**src/rtl/rr_arbiter16.sv**
```systemverilog
// 16-way round-robin arbiter with a bounded hold time per grant.
// Grant, index and valid are all registered and change one edge after the request is sampled.
module rr_arbiter16 #(
  parameter int HOLD_MAX = 8
) (
  input  logic        clk,
  input  logic        rst_n,
  input  logic        en,
  input  logic [15:0] req,
  output logic [15:0] gnt,
  output logic [3:0]  idx,
  output logic        valid
);

  typedef enum logic [0:0] {
    IDLE = 1'b0,
    BUSY = 1'b1
  } state_t;

  localparam logic [3:0] HOLD_MAX_C = 4'(HOLD_MAX);

  state_t      state_r;
  logic [3:0]  ptr_r;
  logic [3:0]  hcnt_r;
  logic [15:0] gnt_r;
  logic [3:0]  idx_r;
  logic        valid_r;

  logic [3:0]  search_ptr_s;
  logic [3:0]  probe_s;
  logic [3:0]  cand_s;
  logic        found_s;
  logic        release_s;

  // Release detection and circular search; when releasing, the search starts just past the current holder.
  always_comb begin
    search_ptr_s = 4'd0;
    probe_s      = 4'd0;
    cand_s       = 4'd0;
    found_s      = 1'b0;
    release_s    = 1'b0;
    if (state_r == BUSY) begin
      search_ptr_s = idx_r + 4'd1;
      release_s    = (!req[idx_r]) || (hcnt_r == HOLD_MAX_C) || (!en);
    end else begin
      search_ptr_s = ptr_r;
      release_s    = 1'b0;
    end
    // Scan from the far end so the offset nearest the pointer wins.
    for (int k = 15; k >= 0; k--) begin
      probe_s = search_ptr_s + 4'(k);
      if (req[probe_s]) begin
        found_s = 1'b1;
        cand_s  = probe_s;
      end else begin
        found_s = found_s;
        cand_s  = cand_s;
      end
    end
  end

  // Arbitration state machine with registered grant outputs.
  always_ff @(posedge clk) begin
    if (!rst_n) begin
      state_r <= IDLE;
      ptr_r   <= 4'd0;
      hcnt_r  <= 4'd0;
      gnt_r   <= 16'h0000;
      idx_r   <= 4'd0;
      valid_r <= 1'b0;
    end else begin
      case (state_r)
        IDLE: begin
          if (en && found_s) begin
            state_r <= BUSY;
            idx_r   <= cand_s;
            gnt_r   <= 16'd1 << cand_s;
            valid_r <= 1'b1;
            hcnt_r  <= 4'd1;
          end else begin
            state_r <= IDLE;
          end
        end
        BUSY: begin
          if (release_s) begin
            ptr_r <= idx_r + 4'd1;
            if (en && found_s) begin
              state_r <= BUSY;
              idx_r   <= cand_s;
              gnt_r   <= 16'd1 << cand_s;
              valid_r <= 1'b1;
              hcnt_r  <= 4'd1;
            end else begin
              state_r <= IDLE;
              gnt_r   <= 16'h0000;
              valid_r <= 1'b0;
              hcnt_r  <= 4'd0;
            end
          end else begin
            hcnt_r <= hcnt_r + 4'd1;
          end
        end
        default: begin
          state_r <= IDLE;
          ptr_r   <= 4'd0;
          hcnt_r  <= 4'd0;
          gnt_r   <= 16'h0000;
          idx_r   <= 4'd0;
          valid_r <= 1'b0;
        end
      endcase
    end
  end

  assign gnt   = gnt_r;
  assign idx   = idx_r;
  assign valid = valid_r;

endmodule

```
**config.mk**
```make
export PLATFORM = asap7
export DESIGN_NAME = rr_arbiter16
export DESIGN_NICKNAME = d
export VERILOG_FILES = /design/src/rtl/rr_arbiter16.sv
export SDC_FILE = /design/constraint.sdc
export NUM_CORES = 1
export LEC_CHECK = 0
export ABC_AREA = 1
export BUFFER_PORTS_ARGS = -buffer_cell BUFx4_ASAP7_75t_R
export CELL_PAD_IN_SITES_DETAIL_PLACEMENT = 0
export CELL_PAD_IN_SITES_GLOBAL_PLACEMENT = 2
export CORE_AREA = 1 1 9.9 18.9
export CORNER = TC
export DETAILED_ROUTE_END_ITERATION = 10
export DIE_AREA = 0 0 10.9 19.9
export PLACE_DENSITY_LB_ADDON = 0.1
export SLEW_MARGIN = 10
export SYNTH_ARGS = -nofsm -noshare
export SYNTH_HDL_FRONTEND = slang
export SYNTH_SLANG_ARGS = --single-unit
```
**constraint.sdc**
```tcl
# times in ps, capacitances in fF
create_clock -name clk -period 1158 [get_ports clk]
set_clock_uncertainty 10 [all_clocks]
set_input_delay 289.5 -clock clk [delete_from_list [all_inputs] [get_ports clk]]
set_output_delay 289.5 -clock clk [all_outputs]
set_load 2 [all_outputs]
```
# --- Word level (Yosys, flattened, before mapping) ---
# Index checks and enable logic that the tools add are counted.
# W data, S select, Z words.
op_classes:
  n_addsub: 17
  n_lt_le_gt_ge: 17
  n_eq_ne: 3
  n_shift: 1
  mux: 85
  bitwise: 1
  reduce_logical: 7
op_table:
  columns: ["cell", "n"]
  rows:
  - ["$lt A4 B5 Y1 const B", 17]
  - ["$mux W4", 21]
  - ["$bmux W1 S4", 17]
  - ["$mux W16", 3]
  - ["$mux W1", 39]
  - ["$add A4 B4 Y4 const B", 8]
  - ["$pmux W16 S2", 1]
  - ["$add A4 B3 Y4 const B", 4]
  - ["$pmux W4 S2", 2]
  - ["$shl A1 B4 Y16 const A", 1]
  - ["$add A4 B1 Y4 const B", 3]
  - ["$add A4 B2 Y4 const B", 2]
  - ["$eq A4 B4 Y1 const B", 1]
  - ["$pmux W1 S2", 2]
  - ["$reduce_and A2 Y1", 2]
  - ["$logic_not A1 Y1", 2]
  - ["$logic_or A1 B1 Y1", 2]
  - ["$ne A2 B1 Y1 const B", 1]
  - ["$ne A2 B2 Y1 const B", 1]
  - ["$logic_and A1 B1 Y1", 1]
  - ["$not A1 Y1", 1]
totals:
  ff_bits: 30
  in_bits: 19
  out_inout_bits: 21
  wordCells: 137

# --- Depth between registers and ports, before layout ---
# Gate-level depths: netlist of run 1.
logic_depth:
  ltp_word: 25
  mapped_depth: 26
  depth_no_buf: 23

# --- Worst setup path before layout of run 1 ---
# No wires, ideal clock.
synth_path:
  kind: "input port to flip-flop"
  startpoint: "in req[0]"
  endpoint: "reg gnt_r[10] (netlist: gnt[10])"
  setup_ps: 21.5
  arrival_ps: 634.1
  setup_slack_ps: 492.4
  path_stages: 16
  path_buffers: 1
  path_cell_list: "INVx1 NOR2x1 NOR2x1 NAND2x1 NAND2x1 NOR2x1 OAI21x1 AND2x2 AND4x1 AND4x1 AOI21x1 AO21x1 INVx2 BUFx3 NAND2x1 AOI21x1"
synth_between:
  elab_chain_len: 22
synth_rtl:
  columns: ["element", "line_no", "rtl"]
  rows:
  - ["start: declaration", "9", "input logic [15:0] req,"]
  - ["$bmux W1 S4", "52", "if (req[probe_s]) begin"]
  - ["$mux W1 (not written as such)", "52", null]
  - ["$mux W4 or $mux W1 (tied branches) (16 in series)", "52", null]
  - ["$shl A1 B4 Y16 or $logic_and A1 B1 Y1 (tied branches)", null, null]
  - ["$mux W16", "87", "if (en && found_s) begin"]
  - ["$mux W16", "85", "if (release_s) begin"]
  - ["$pmux W16 S2", "72", "case (state_r)"]
  - ["end signal: assignment", "77", "gnt_r <= 16'd1 << cand_s;"]
  - ["end signal: assignment", "90", "gnt_r <= 16'd1 << cand_s;"]
  - ["end: declaration", "25", "logic [15:0] gnt_r;"]
# Parallel ways exist; a longest one is shown, timed or not. The select of a mux whose other input is x is not followed.
# A chain may end at the register's enable or synchronous reset.

# --- Final worst setup path of run 1 ---
layout_path:
  startpoint: "reg state_r"
  endpoint: "reg gnt_r[12] (netlist: gnt[12])"
layout_between:
  elab_chain_len: 24
layout_rtl:
  columns: ["element", "line_no", "rtl"]
  rows:
  - ["start: declaration", "22", "state_t state_r;"]
  - ["start signal: assignment", "65", "state_r <= IDLE;"]
  - ["start signal: assignment", "75", "state_r <= BUSY;"]
  - ["start signal: assignment", "81", "state_r <= IDLE;"]
  - ["$mux W4", "42", "if (state_r == BUSY) begin"]
  - ["$add A4 B4 Y4", "51", "probe_s = search_ptr_s + 4'(k);"]
  - ["$bmux W1 S4", "52", null]
  - ["$mux W1 (not written as such)", "52", null]
  - ["$mux W4 or $mux W1 (tied branches) (16 in series)", "52", null]
  - ["$shl A1 B4 Y16 or $logic_and A1 B1 Y1 (tied branches)", null, null]
  - ["$mux W16", "87", null]
  - ["$mux W16", "85", null]
  - ["$pmux W16 S2", "72", null]
# Parallel ways exist; a longest one is shown, timed or not. The select of a mux whose other input is x is not followed.

==> results of run 1 <==
flip-flops by register name, summed over array words and instances (netlist names):
register	flops
gnt	16
idx	4
ptr_r	4
hcnt_r	4
valid	1
state_r	1
power by group through the flow:
stage / clock network, W / registers [W] / logic [W]
after floorplan: 0 / 0.0000400 / 0.000242
after global placement: 0 / 0.0000423 / 0.000270
after detailed placement: 0 / 0.0000423 / 0.000270
after CTS: 0.0000218 / 0.0000410 / 0.000270
after global routing: 0.0000228 / 0.0000412 / 0.000282
final: 0.0000216 / 0.0000410 / 0.000268
final cells by class:
class | count | area (sq um) | area share
inverters | 102 | 4.797 | 0.06840
clock inverters | 2 | 0.1458 | 0.002079
well taps | 132 | 3.849 | 0.05489
clock buffers | 6 | 0.6269 | 0.008940
flip-flops and latches | 30 | 8.748 | 0.1247
repair buffers | 40 | 4.068 | 0.05800
multi-input cells | 444 | 47.90 | 0.6830
cell families after synthesis:
| family | count (synthesis) | synth area share |
|---|---|---|
| AOI/OAI and AO/OA | 218 | 0.3821 |
| and+or+nand+nor | 208 | 0.3298 |
| buffers and inverters | 118 | 0.1040 |
| DFF | 30 | 0.1384 |
| xor gates and xnor gates | 18 | 0.04566 |
layer usage:
layer,GRT usage,vias to the layer above,share of wire
M1,-,1994,-
M2,0.1713,2581,0.38
M3,0.2039,128,0.58
M4,0.01315,23,0.032
M5,0.009884,0,0.010
M6,0,0,0
M7,0,-,0
through the flow:
step / std cells / power, W / setup slack, ps / instance area, sq um / hold slack [ps]
3_5_place_dp: 748 / 0.0003119 / 412.3 / 69.36 / 42.18
5_1_grt: 756 / 0.0003461 / 399.7 / 70.13 / 44.74
3_3_place_gp: 748 / 0.0003126 / 413.8 / 69.36 / 41.59
2_1_floorplan: 592 / 0.0002823 / 492.4 / 63.22 / 40.11
6_report: 756 / 0.0003310 / 435.3 / 70.13 / 42.31
4_1_cts: 756 / 0.0003326 / 433.1 / 70.13 / 42.28
cell usage after synthesis (5+ instances only):
library cell,n
AOI21x1_ASAP7_75t_R,79
INVx2_ASAP7_75t_R,8
DFFHQNx1_ASAP7_75t_R,30
AND2x2_ASAP7_75t_R,22
NAND3x1_ASAP7_75t_R,18
INVx1_ASAP7_75t_R,91
NAND2x2_ASAP7_75t_R,6
XOR2x2_ASAP7_75t_R,14
NAND2x1_ASAP7_75t_R,55
BUFx3_ASAP7_75t_R,5
NOR2x1_ASAP7_75t_R,71
AO21x1_ASAP7_75t_R,39
NOR2x2_ASAP7_75t_R,8
OR3x1_ASAP7_75t_R,14
OAI21x1_ASAP7_75t_R,70
OA21x2_ASAP7_75t_R,19
worst reg2reg max path, delay by kind of cell (launching register included):
family,cells,stage delay [ps]
simple gates,8,320
compound gates,9,226
buf+inv,2,43
flops,1,116
how the worst min path moves through the flow:
stage               startpoint        to  slack, ps  cells after the start
detailed placement    ptr_r[3]  ptr_r[3]         42                      1
finish                ptr_r[3]  ptr_r[3]         42                      1
CTS                   ptr_r[3]  ptr_r[3]         42                      1
global route          ptr_r[3]  ptr_r[3]         45                      1
global placement      ptr_r[3]  ptr_r[3]         42                      1
floorplan             ptr_r[3]  ptr_r[3]         40                      1
==> flow_metrics.tcl, run 1 <==
set metrics [dict create \
    globalRouteOverflowTotal 0 \
    timing.critical_path.arrival_ps 759 \
    grt_first_pass_wirelength_um 2320 \
    clock_latency_ps 54 \
    syn-mean-instance-area_sq_um 0.1068 \
    critical_path_sink "gnt[12]" \
    final_layout_size_suffix_gt1_frac 0.2324 \
    finalHoldViolCount 0 \
    power.share.sequential 0.124 \
    synth.area.top_cells "AOI21x1_ASAP7_75t_R 15%, DFFHQNx1_ASAP7_75t_R 14%, OAI21x1_ASAP7_75t_R 13%" \
    design.core.area_sq_um 157.8 \
    critPathMaxStageDelay_ps 116 \
    numCtsBuffers 5 \
    crit_chain "NOR2x2 -> NOR2x2 -> OAI21x1 -> NAND2x2 -> NOR2x1 -> OAI21x1 -> AND2x2 -> NOR2x1 -> NOR2x1 -> INVx1 -> AO21x1 -> INVx1 -> OAI21x1 -> AOI21x1 -> OAI21x1 -> AOI21x1 -> OAI21x1 -> NAND3x1 -> AOI21x1" \
    switching_share 0.5749 \
    critical_path.reg2reg.startpoint "state_r" \
    cts.sink_count 30 \
    class_of_the_tightest_hold_or_removal_check "reg2reg" \
    syn-cell-area_sq_um 63.22 \
    critical_path_depth 19 \
    detailedRoute.firstIterationViolations 75 \
    timing_worst_setup_path_type "reg2reg" \
    die_w_um 10.90 \
    io-pin-count 40 \
    vias 4726 \
    crit_top_cell "OAI21x1_ASAP7_75t_R" \
    final_common_cell "INVx1_ASAP7_75t_R" \
    internal_power_w 0.0001407 \
    synth_top_area_frac 0.1458 \
    critical_path.reg2reg.endpoint "gnt[12]" \
    total_switching_power_w 0.0001903 \
    detail_route.wirelength.m2_um 551 \
    ys_types 35 \
    areaGrowthSynthToFinish_pct 10.93 \
    dominantRegCellSynth "DFFHQNx1_ASAP7_75t_R" \
    largest_net_degree_at_the_start_of_global_routing 28 \
    floorplan.initialDensity 0.4006 \
    clk_root_buffer_cell "BUFx4_ASAP7_75t_R" \
    cts_htree_levels 2 \
    route.detailed.drc 0 \
    layout.core_utilization 0.4444 \
    synth_sequential_area_ratio 0.1384 \
    cts_tree "done" \
    static_leakage_nw 53.66 \
    track_usage 0.08414 \
    globalplace.congestion 0.5600 \
    place.detailed.hpwl_um 1249 \
    viasPerCell 6.251 \
    final_count_of_pins_violating_max_slew 0 \
    worstMarginPinSlew_ps 261.1 \
    die_area_sq_um 216.9 \
    ff2ff_path_depth 19 \
    postSynthRegisterBits 30 \
    critPathMaxFanout 27 \
    p_clk_frac 0.065 \
    worst_setup_hold_path_clk_slew_ps 20 \
    final_antenna_net_count 0 \
    fp-row-count 66 \
    antenna_cells 0 \
    fp.dieH_um 19.90 \
    postCtsSetupBuffers 0 \
    worst_path_max_delay_cell "DFFHQNx1_ASAP7_75t_R" \
    cp.required_ps 1195 \
    power_frac_comb 0.811 \
    post_layout_nets 642 \
    m4_length_um 47 \
    postRouteWirelength_um 1467 \
    worst_ir_drop_vdd_v 0.0008196 \
    final-setup-viol-count 0 \
    first_global_vias 4424 \
    max-slew-margin-rel 0.1839 \
    synth-async-reset-ratio 0 \
    critical_path.top_delay_family "simple AND/OR/NAND/NOR gates" \
    timing.critical_path.from_type "register" \
    synthesized_nets 611 \
    layout_worst_path_cycle_share 0.6241 \
    crit_buf_inv 2 \
    worst-r2r-setup-slack_ps 435 \
    ys.warnings.count 1 \
    wl_cell_um 1.940 \
    fin_setup_tns_ps 0 \
    cts-resized-gates 0 \
    timing.max_cap.violations 0 \
    mostFrequentLayoutCells "91 x INVx1_ASAP7_75t_R, 79 x AOI21x1_ASAP7_75t_R, 71 x NOR2x1_ASAP7_75t_R" \
    yosysTopAreaCell "AOI21x1_ASAP7_75t_R" \
    power-per-cell-area_mw_per_mm2 4720 \
    routed-wl-m3_um 852 \
    layout.filler_cells 950 \
    timing.fmax_mhz 1384 \
    clk_path_buf_depth 2 \
    ctsHoldBuffers 0 \
    grt_setup_unrepaired "false" \
    cp-startpoint "state_r" \
    port_buffers 39 \
    syn-instance-count 592 \
    status "finished, final reports clean" \
    timing.critical_path.to_type "register" \
    min_period_ps 722.7 \
    drt_pass1_iterations 3 \
]
Power figures use the tool's default switching activity.
==> inputs of run 2 (changes only) <==
CORE_AREA = 1 1 10.3 19.6   (was 1 1 9.9 18.9)
DIE_AREA = 0 0 11.3 20.6   (was 0 0 10.9 19.9)
clock period = 680 ps   (was 1158 ps; I/O delays follow)
==> run 2 against run 1 <==
  * Clock-buffer cell count up 2
  * Highest routed layer unchanged
  * Die area up 7.3%
  * Wire length up 12%
  * Hold slack better by 1.8 ps
  * Sequential cell count unchanged
  * Critical path depth up 1
  * Sequential power up 66%
  * Sequential share of layout area down 0.27 points
  * Total power up 79%
  * Combinational power up 75%
  * Critical endpoint is now idx[2]
==> flow_metrics.tcl, run 2 (synthesis results as in run 1) <==
set metrics [dict create \
    route.detailed.drc 0 \
    m4_length_um 45 \
    largest_register_ffs 16 \
    layout.filler_cells 968 \
    largest_net_degree_at_the_start_of_global_routing 24 \
    timing.critical_path.to_type "register" \
    critical_path.reg2reg.startpoint "state_r" \
    finalHoldViolCount 0 \
    min_period_ps 647.7 \
    critPathMaxFanout 20 \
    postRouteWirelength_um 1641 \
    design.core.area_sq_um 169.5 \
    globalRouteOverflowTotal 0 \
    routed-wl-m3_um 1037 \
    timing_worst_setup_path_type "reg2reg" \
    globalplace.congestion 0.5386 \
    clk_path_buf_depth 2 \
    die_area_sq_um 232.8 \
    final_common_cell "INVx1_ASAP7_75t_R" \
    antenna_cells 0 \
    final_count_of_pins_violating_max_slew 0 \
    final_antenna_net_count 0 \
    startpoint_of_the_lowest_slack_hold_path "ptr_r[3]" \
    ctsHoldBuffers 0 \
    cts_htree_levels 2 \
    static_leakage_nw 55.96 \
    detailedRoute.firstIterationViolations 67 \
    place.detailed.hpwl_um 1443 \
    io-pin-count 40 \
    worst-r2r-setup-slack_ps 32 \
    final-setup-viol-count 0 \
    place_worst_setup_slack_ps 34.35 \
    grt_setup_unrepaired "false" \
    status "finished, final reports clean" \
    wl_cell_um 2.131 \
    worst_setup_hold_path_clk_slew_ps 21 \
    max-slew-margin-rel 0.6226 \
    grt_first_pass_wirelength_um 2508 \
    cp.required_ps 715 \
    critical_path.reg2reg.endpoint "idx[2]" \
    fp-row-count 68 \
    min_path_cells 1 \
    placed_cell_area_sq_um 70.41 \
    die_w_um 11.30 \
    fp.dieH_um 20.60 \
    timing.max_cap.violations 0 \
    timing.critical_path.from_type "register" \
    vias 4892 \
    drt_pass1_iterations 3 \
    power-per-cell-area_mw_per_mm2 8280 \
    timing.hold.worst_endpoint "ptr_r[3]" \
    stdcell_area_sq_um 71.68 \
    mostFrequentLayoutCells "91 x INVx1_ASAP7_75t_R, 79 x AOI21x1_ASAP7_75t_R, 71 x NOR2x1_ASAP7_75t_R" \
    numCtsBuffers 5 \
    floorplan.initialDensity 0.3729 \
    worst_ir_drop_vdd_v 0.002613 \
    detail_route.wirelength.m2_um 523 \
    timing.fmax_mhz 1544 \
    final_layout_size_suffix_gt1_frac 0.2445 \
    first_global_vias 4766 \
    viasPerCell 6.353 \
    class_of_the_tightest_hold_or_removal_check "reg2reg" \
    track_usage 0.08772 \
    port_buffers 39 \
    ff2ff_path_depth 20 \
    timing.final.ws_setup_ps 32.33 \
    post_layout_nets 652 \
    areaGrowthSynthToFinish_pct 13.38 \
    clk_root_buffer_cell "BUFx4_ASAP7_75t_R" \
    timing.critical_path.arrival_ps 683 \
    cts-resized-gates 0 \
    cts.sink_count 30 \
    postCtsSetupBuffers 0 \
    fin_setup_tns_ps 0 \
    layout_worst_path_cycle_share 0.9525 \
    clock_latency_ps 56 \
    cts_tree "done" \
    worstMarginPinSlew_ps 120.8 \
]
## run 2: cell types whose count changed in the layout (fill, tap and decap cells not counted)
cell,change
BUFx10_ASAP7_75t_R,+1
BUFx24_ASAP7_75t_R,+1
BUFx3_ASAP7_75t_R,+9
BUFx6f_ASAP7_75t_R,+1
INVx3_ASAP7_75t_R,-2
## run 2: layer usage
layer / vias up / GRT usage / share of wire
M1: 2014 / - / -
M2: 2718 / 0.1528 / 0.32
M6: 0 / 0 / 0
M3: 131 / 0.2303 / 0.63
M4: 29 / 0.006544 / 0.027
M5: 0 / 0.02037 / 0.021
M7: - / 0 / 0
## run 2: cell type report
| type | count | area [sq um] | share of cell area |
|---|---|---|---|
| multi-input cells | 444 | 47.90 | 0.6682 |
| inverters | 102 | 4.797 | 0.06692 |
| repair buffers | 50 | 5.001 | 0.06977 |
| well taps | 136 | 3.966 | 0.05533 |
| clock buffers | 8 | 1.268 | 0.01770 |
| flip-flops and latches | 30 | 8.748 | 0.1221 |
## run 2: where the power goes
part,leakage (nW),switching (W),total [W],internal (W)
logic,47.5,0.000306,0.000468,0.000162
registers,6.66,0.00000541,0.0000681,0.0000626
clock network,1.76,0.0000204,0.0000570,0.0000367
## run 2: how the worst max path moves through the flow
stage	from	end	slack (ps)	depth (start not counted)
after floorplan	req[0]	gnt[10]	134	16
after global placement	state_r	idx[2]	40	19
after detailed placement	state_r	idx[2]	34	20
after CTS	state_r	idx[2]	36	20
after global routing	state_r	idx[2]	5	20
final	state_r	idx[2]	32	20
## run 2: metrics by stage
| step | instances | util | power (W) | hold WS (ps) |
|---|---|---|---|---|
| final | 770 | 0.4228 | 0.0005934 | 44.16 |
| after global routing | 770 | 0.4228 | 0.0006173 | 47.01 |
| after CTS | 770 | 0.4228 | 0.0005966 | 45.18 |
| after detailed placement | 762 | 0.4153 | 0.0005401 | 44.96 |
| after global placement | 762 | 0.4153 | 0.0005396 | 44.33 |
| after floorplan | 592 | - | 0.0004807 | 40.11 |
## run 2: critical path, cell delays in order, from the launching register on
cell,delay [ps]
DFFHQNx1_ASAP7_75t_R,99
INVx11_ASAP7_75t_R,25
NOR2x2_ASAP7_75t_R,19
AOI21x1_ASAP7_75t_R,32
BUFx6f_ASAP7_75t_R,38
INVx2_ASAP7_75t_R,34
OR3x1_ASAP7_75t_R,41
AOI21x1_ASAP7_75t_R,16
NOR2x1_ASAP7_75t_R,20
NOR2x1_ASAP7_75t_R,21
NOR2x1_ASAP7_75t_R,32
INVx1_ASAP7_75t_R,29
NAND2x1_ASAP7_75t_R,19
NAND3x1_ASAP7_75t_R,22
AOI21x1_ASAP7_75t_R,13
OAI21x1_ASAP7_75t_R,14
AOI21x1_ASAP7_75t_R,12
OAI21x1_ASAP7_75t_R,15
AOI21x1_ASAP7_75t_R,12
OAI21x1_ASAP7_75t_R,56
OA21x2_ASAP7_75t_R,42
==> inputs of run 3 (changes only) <==
--- a/config.mk
+++ b/config.mk
@@ -7,3 +7,2 @@
 export LEC_CHECK = 0
-export ABC_AREA = 1
 export BUFFER_PORTS_ARGS = -buffer_cell BUFx4_ASAP7_75t_R
@@ -11,6 +10,6 @@
 export CELL_PAD_IN_SITES_GLOBAL_PLACEMENT = 2
-export CORE_AREA = 1 1 10.3 19.6
+export CORE_AREA = 1 1 9.8 18.6
 export CORNER = TC
 export DETAILED_ROUTE_END_ITERATION = 10
-export DIE_AREA = 0 0 11.3 20.6
+export DIE_AREA = 0 0 10.8 19.6
 export PLACE_DENSITY_LB_ADDON = 0.1
--- a/constraint.sdc
+++ b/constraint.sdc
@@ -5,2 +5,2 @@
 set_output_delay 170 -clock clk [all_outputs]
-set_load 2 [all_outputs]
+set_load 5 [all_outputs]
==> run 3 against run 2 <==
  * Clock-buffer cell count shrank 1
  * Via count rose by 5.0%
  * Cell area shrank 9.7%
  * Total power down 30%
  * Utilization up 0.55 points
  * Sequential power fell by 6.2%
  * Die area down 9.1%
==> flow_metrics.tcl, run 3 <==
set metrics [dict create \
    status "finished, final reports clean" \
    layout.core_utilization 0.4282 \
    postSynthRegisterBits 30 \
    critPathMaxStageDelay_ps 68 \
    worst_path_max_delay_cell "DFFHQNx1_ASAP7_75t_R" \
    cts_tree "done" \
    cts.sink_count 30 \
    io-pin-count 40 \
    finalPower_w 0.0004164 \
    synthesized_nets 527 \
    grt_setup_unrepaired "false" \
    globalRouteOverflowTotal 0 \
    detail_route.wirelength.m2_um 542 \
    clk_root_buffer_cell "BUFx4_ASAP7_75t_R" \
    antenna_cells 0 \
    final_layout_size_suffix_gt1_frac 0.4851 \
    power-per-cell-area_mw_per_mm2 6432 \
    postCtsSetupBuffers 0 \
    stdcell_area_sq_um 64.74 \
    track_usage 0.09744 \
    min_period_ps 615.3 \
    worst_ir_drop_vdd_v 0.001412 \
    static_leakage_nw 55.60 \
    final_common_cell "OA21x2_ASAP7_75t_R" \
    worst_setup_hold_path_clk_slew_ps 21 \
    largest_net_degree_at_the_start_of_global_routing 20 \
    areaGrowthSynthToFinish_pct 11.53 \
    grt_first_pass_wirelength_um 2535 \
    synth.area.top_cells "DFFHQNx1_ASAP7_75t_R 15%, OA21x2_ASAP7_75t_R 11%, OA211x2_ASAP7_75t_R 9.0%" \
    fp.dieH_um 19.60 \
    fin_setup_tns_ps 0 \
    critical_path.top_delay_family "simple AND/OR/NAND/NOR gates" \
    place.detailed.hpwl_um 1423 \
    synth_commonest_cells "60 x OA21x2_ASAP7_75t_R, 45 x OA211x2_ASAP7_75t_R, 38 x AO21x1_ASAP7_75t_R" \
    syn-instance-count 508 \
    timing.hold.worst_endpoint "gnt[5]" \
    timing.fmax_mhz 1625 \
    finalHoldViolCount 0 \
    largest_register_ffs 16 \
    port_buffers 39 \
    wl_cell_um 2.560 \
    class_of_the_tightest_hold_or_removal_check "reg2reg" \
    final_antenna_net_count 0 \
    fp-row-count 64 \
    drt_pass1_iterations 4 \
    die_w_um 10.80 \
    placed_cell_area_sq_um 63.74 \
    layout_worst_path_cycle_share 0.9049 \
    crit_chain "BUFx3 -> OR2x2 -> AND2x2 -> AO221x1 -> AND2x2 -> AO21x1 -> OR5x1 -> OR5x1 -> OA21x2 -> OR2x2 -> AOI21x1 -> AO32x2" \
    design.core.area_sq_um 151.2 \
    route.detailed.drc 0 \
    postRouteWirelength_um 1705 \
    critical_path.reg2reg.startpoint "state_r" \
    clock_latency_ps 54 \
    dominantRegCellSynth "DFFHQNx1_ASAP7_75t_R" \
    critical_path.reg2reg.endpoint "gnt[8]" \
    die_area_sq_um 211.7 \
    syn-cell-area_sq_um 58.04 \
    timing.critical_path.arrival_ps 648 \
    clk_path_buf_depth 2 \
    synth-async-reset-ratio 0 \
    timing_worst_setup_path_type "reg2reg" \
    synth_sequential_area_ratio 0.1507 \
    cts-resized-gates 0 \
    cp.required_ps 712 \
    synth_top_area_frac 0.1507 \
    viasPerCell 7.712 \
    floorplan.initialDensity 0.3840 \
    crit_buf_inv 1 \
    final_count_of_pins_violating_max_slew 0 \
    yosys.cell_count.top_type "OA21x2_ASAP7_75t_R" \
    ctsHoldBuffers 0 \
    routed-wl-m3_um 1018 \
    min_path_cells 2 \
    first_global_vias 4720 \
    ys.warnings.count 1 \
    vias 5136 \
    ff2ff_path_depth 12 \
    worstMarginPinSlew_ps 134.7 \
    critPathMaxFanout 18 \
    m4_length_um 68 \
    syn-mean-instance-area_sq_um 0.1143 \
    cts_htree_levels 2 \
    detailedRoute.firstIterationViolations 174 \
    ys_types 44 \
    numPlacedInstances 658 \
    timing.critical_path.to_type "register" \
    startpoint_of_the_lowest_slack_hold_path "gnt[5]" \
    final_cell_count_no_fill 666 \
    mostFrequentLayoutCells "60 x OA21x2_ASAP7_75t_R, 45 x OA211x2_ASAP7_75t_R, 44 x BUFx4_ASAP7_75t_R" \
    max-slew-margin-rel 0.5791 \
    timing.max_cap.violations 0 \
    globalplace.congestion 0.6495 \
    post_layout_nets 556 \
    timing.critical_path.from_type "register" \
    numCtsBuffers 5 \
    worst-r2r-setup-slack_ps 65 \
    yosysTopAreaCell "DFFHQNx1_ASAP7_75t_R" \
    final-setup-viol-count 0 \
]
-- run 3: per-stage QoR --
step           hold WS [ps]  worst slack (ps)
2_1_floorplan         54.68             116.6
3_3_place_gp          53.81             60.00
3_5_place_dp          54.10             60.33
4_1_cts               54.17             72.84
5_1_grt               56.47             47.81
6_report              53.92             64.67
-- run 3: per-layer routing --
metal	share of wire	global-route usage	vias to the layer above
M1	-	-	1968
M2	0.32	0.1748	2855
M3	0.60	0.2435	252
M4	0.040	0.01141	61
M5	0.044	0.02905	0
M6	0	0	0
M7	0	0	-
-- run 3: cells by family after synthesis --
| group | count (synthesis) | share of synthesized area |
|---|---|---|
| buffers and inverters | 60 | 0.07234 |
| xor gates and xnor gates | 18 | 0.04999 |
| DFF | 30 | 0.1507 |
| AOI/OAI and AO/OA | 226 | 0.4471 |
| and+or+nand+nor | 174 | 0.2798 |
-- run 3: how the worst max path moves through the flow --
| stage | from | to | slack (ps) | cells past startpoint |
|---|---|---|---|---|
| 6_report | state_r | gnt[8] | 65 | 12 |
| 3_5_place_dp | req[6] | gnt[9] | 60 | 12 |
| 5_1_grt | state_r | gnt[8] | 48 | 12 |
| 4_1_cts | state_r | gnt[11] | 73 | 12 |
| 3_3_place_gp | req[6] | gnt[9] | 60 | 12 |
| 2_1_floorplan | req[6] | gnt[10] | 117 | 11 |
-- run 3: layout make-up --
type	instances	area, sq um
repair buffers	46	4.593
fillers	869	86.43
inverters	36	1.575
multi-input cells	418	45.10
clock buffers	7	0.9185
flip-flops and latches	30	8.748
well taps	128	3.732
clock inverters	1	0.07290
-- run 3: where the power goes --
group          leakage [nW]  switching (W)  internal, W
Combinational          47.7       0.000167     0.000140
Sequential             6.65     0.00000369    0.0000602
Clock                  1.29      0.0000188    0.0000261
-- run 3: worst register-to-register path, stage delays in order, from the launching register on --
cell and delay (ps):
DFFHQNx1_ASAP7_75t_R 68, BUFx3_ASAP7_75t_R 42, OR2x2_ASAP7_75t_R 51, AND2x2_ASAP7_75t_R 41, AO221x1_ASAP7_75t_R 52, AND2x2_ASAP7_75t_R 39
AO21x1_ASAP7_75t_R 33, OR5x1_ASAP7_75t_R 50, OR5x1_ASAP7_75t_R 53, OA21x2_ASAP7_75t_R 34, OR2x2_ASAP7_75t_R 33, AOI21x1_ASAP7_75t_R 48
AO32x2_ASAP7_75t_R 51
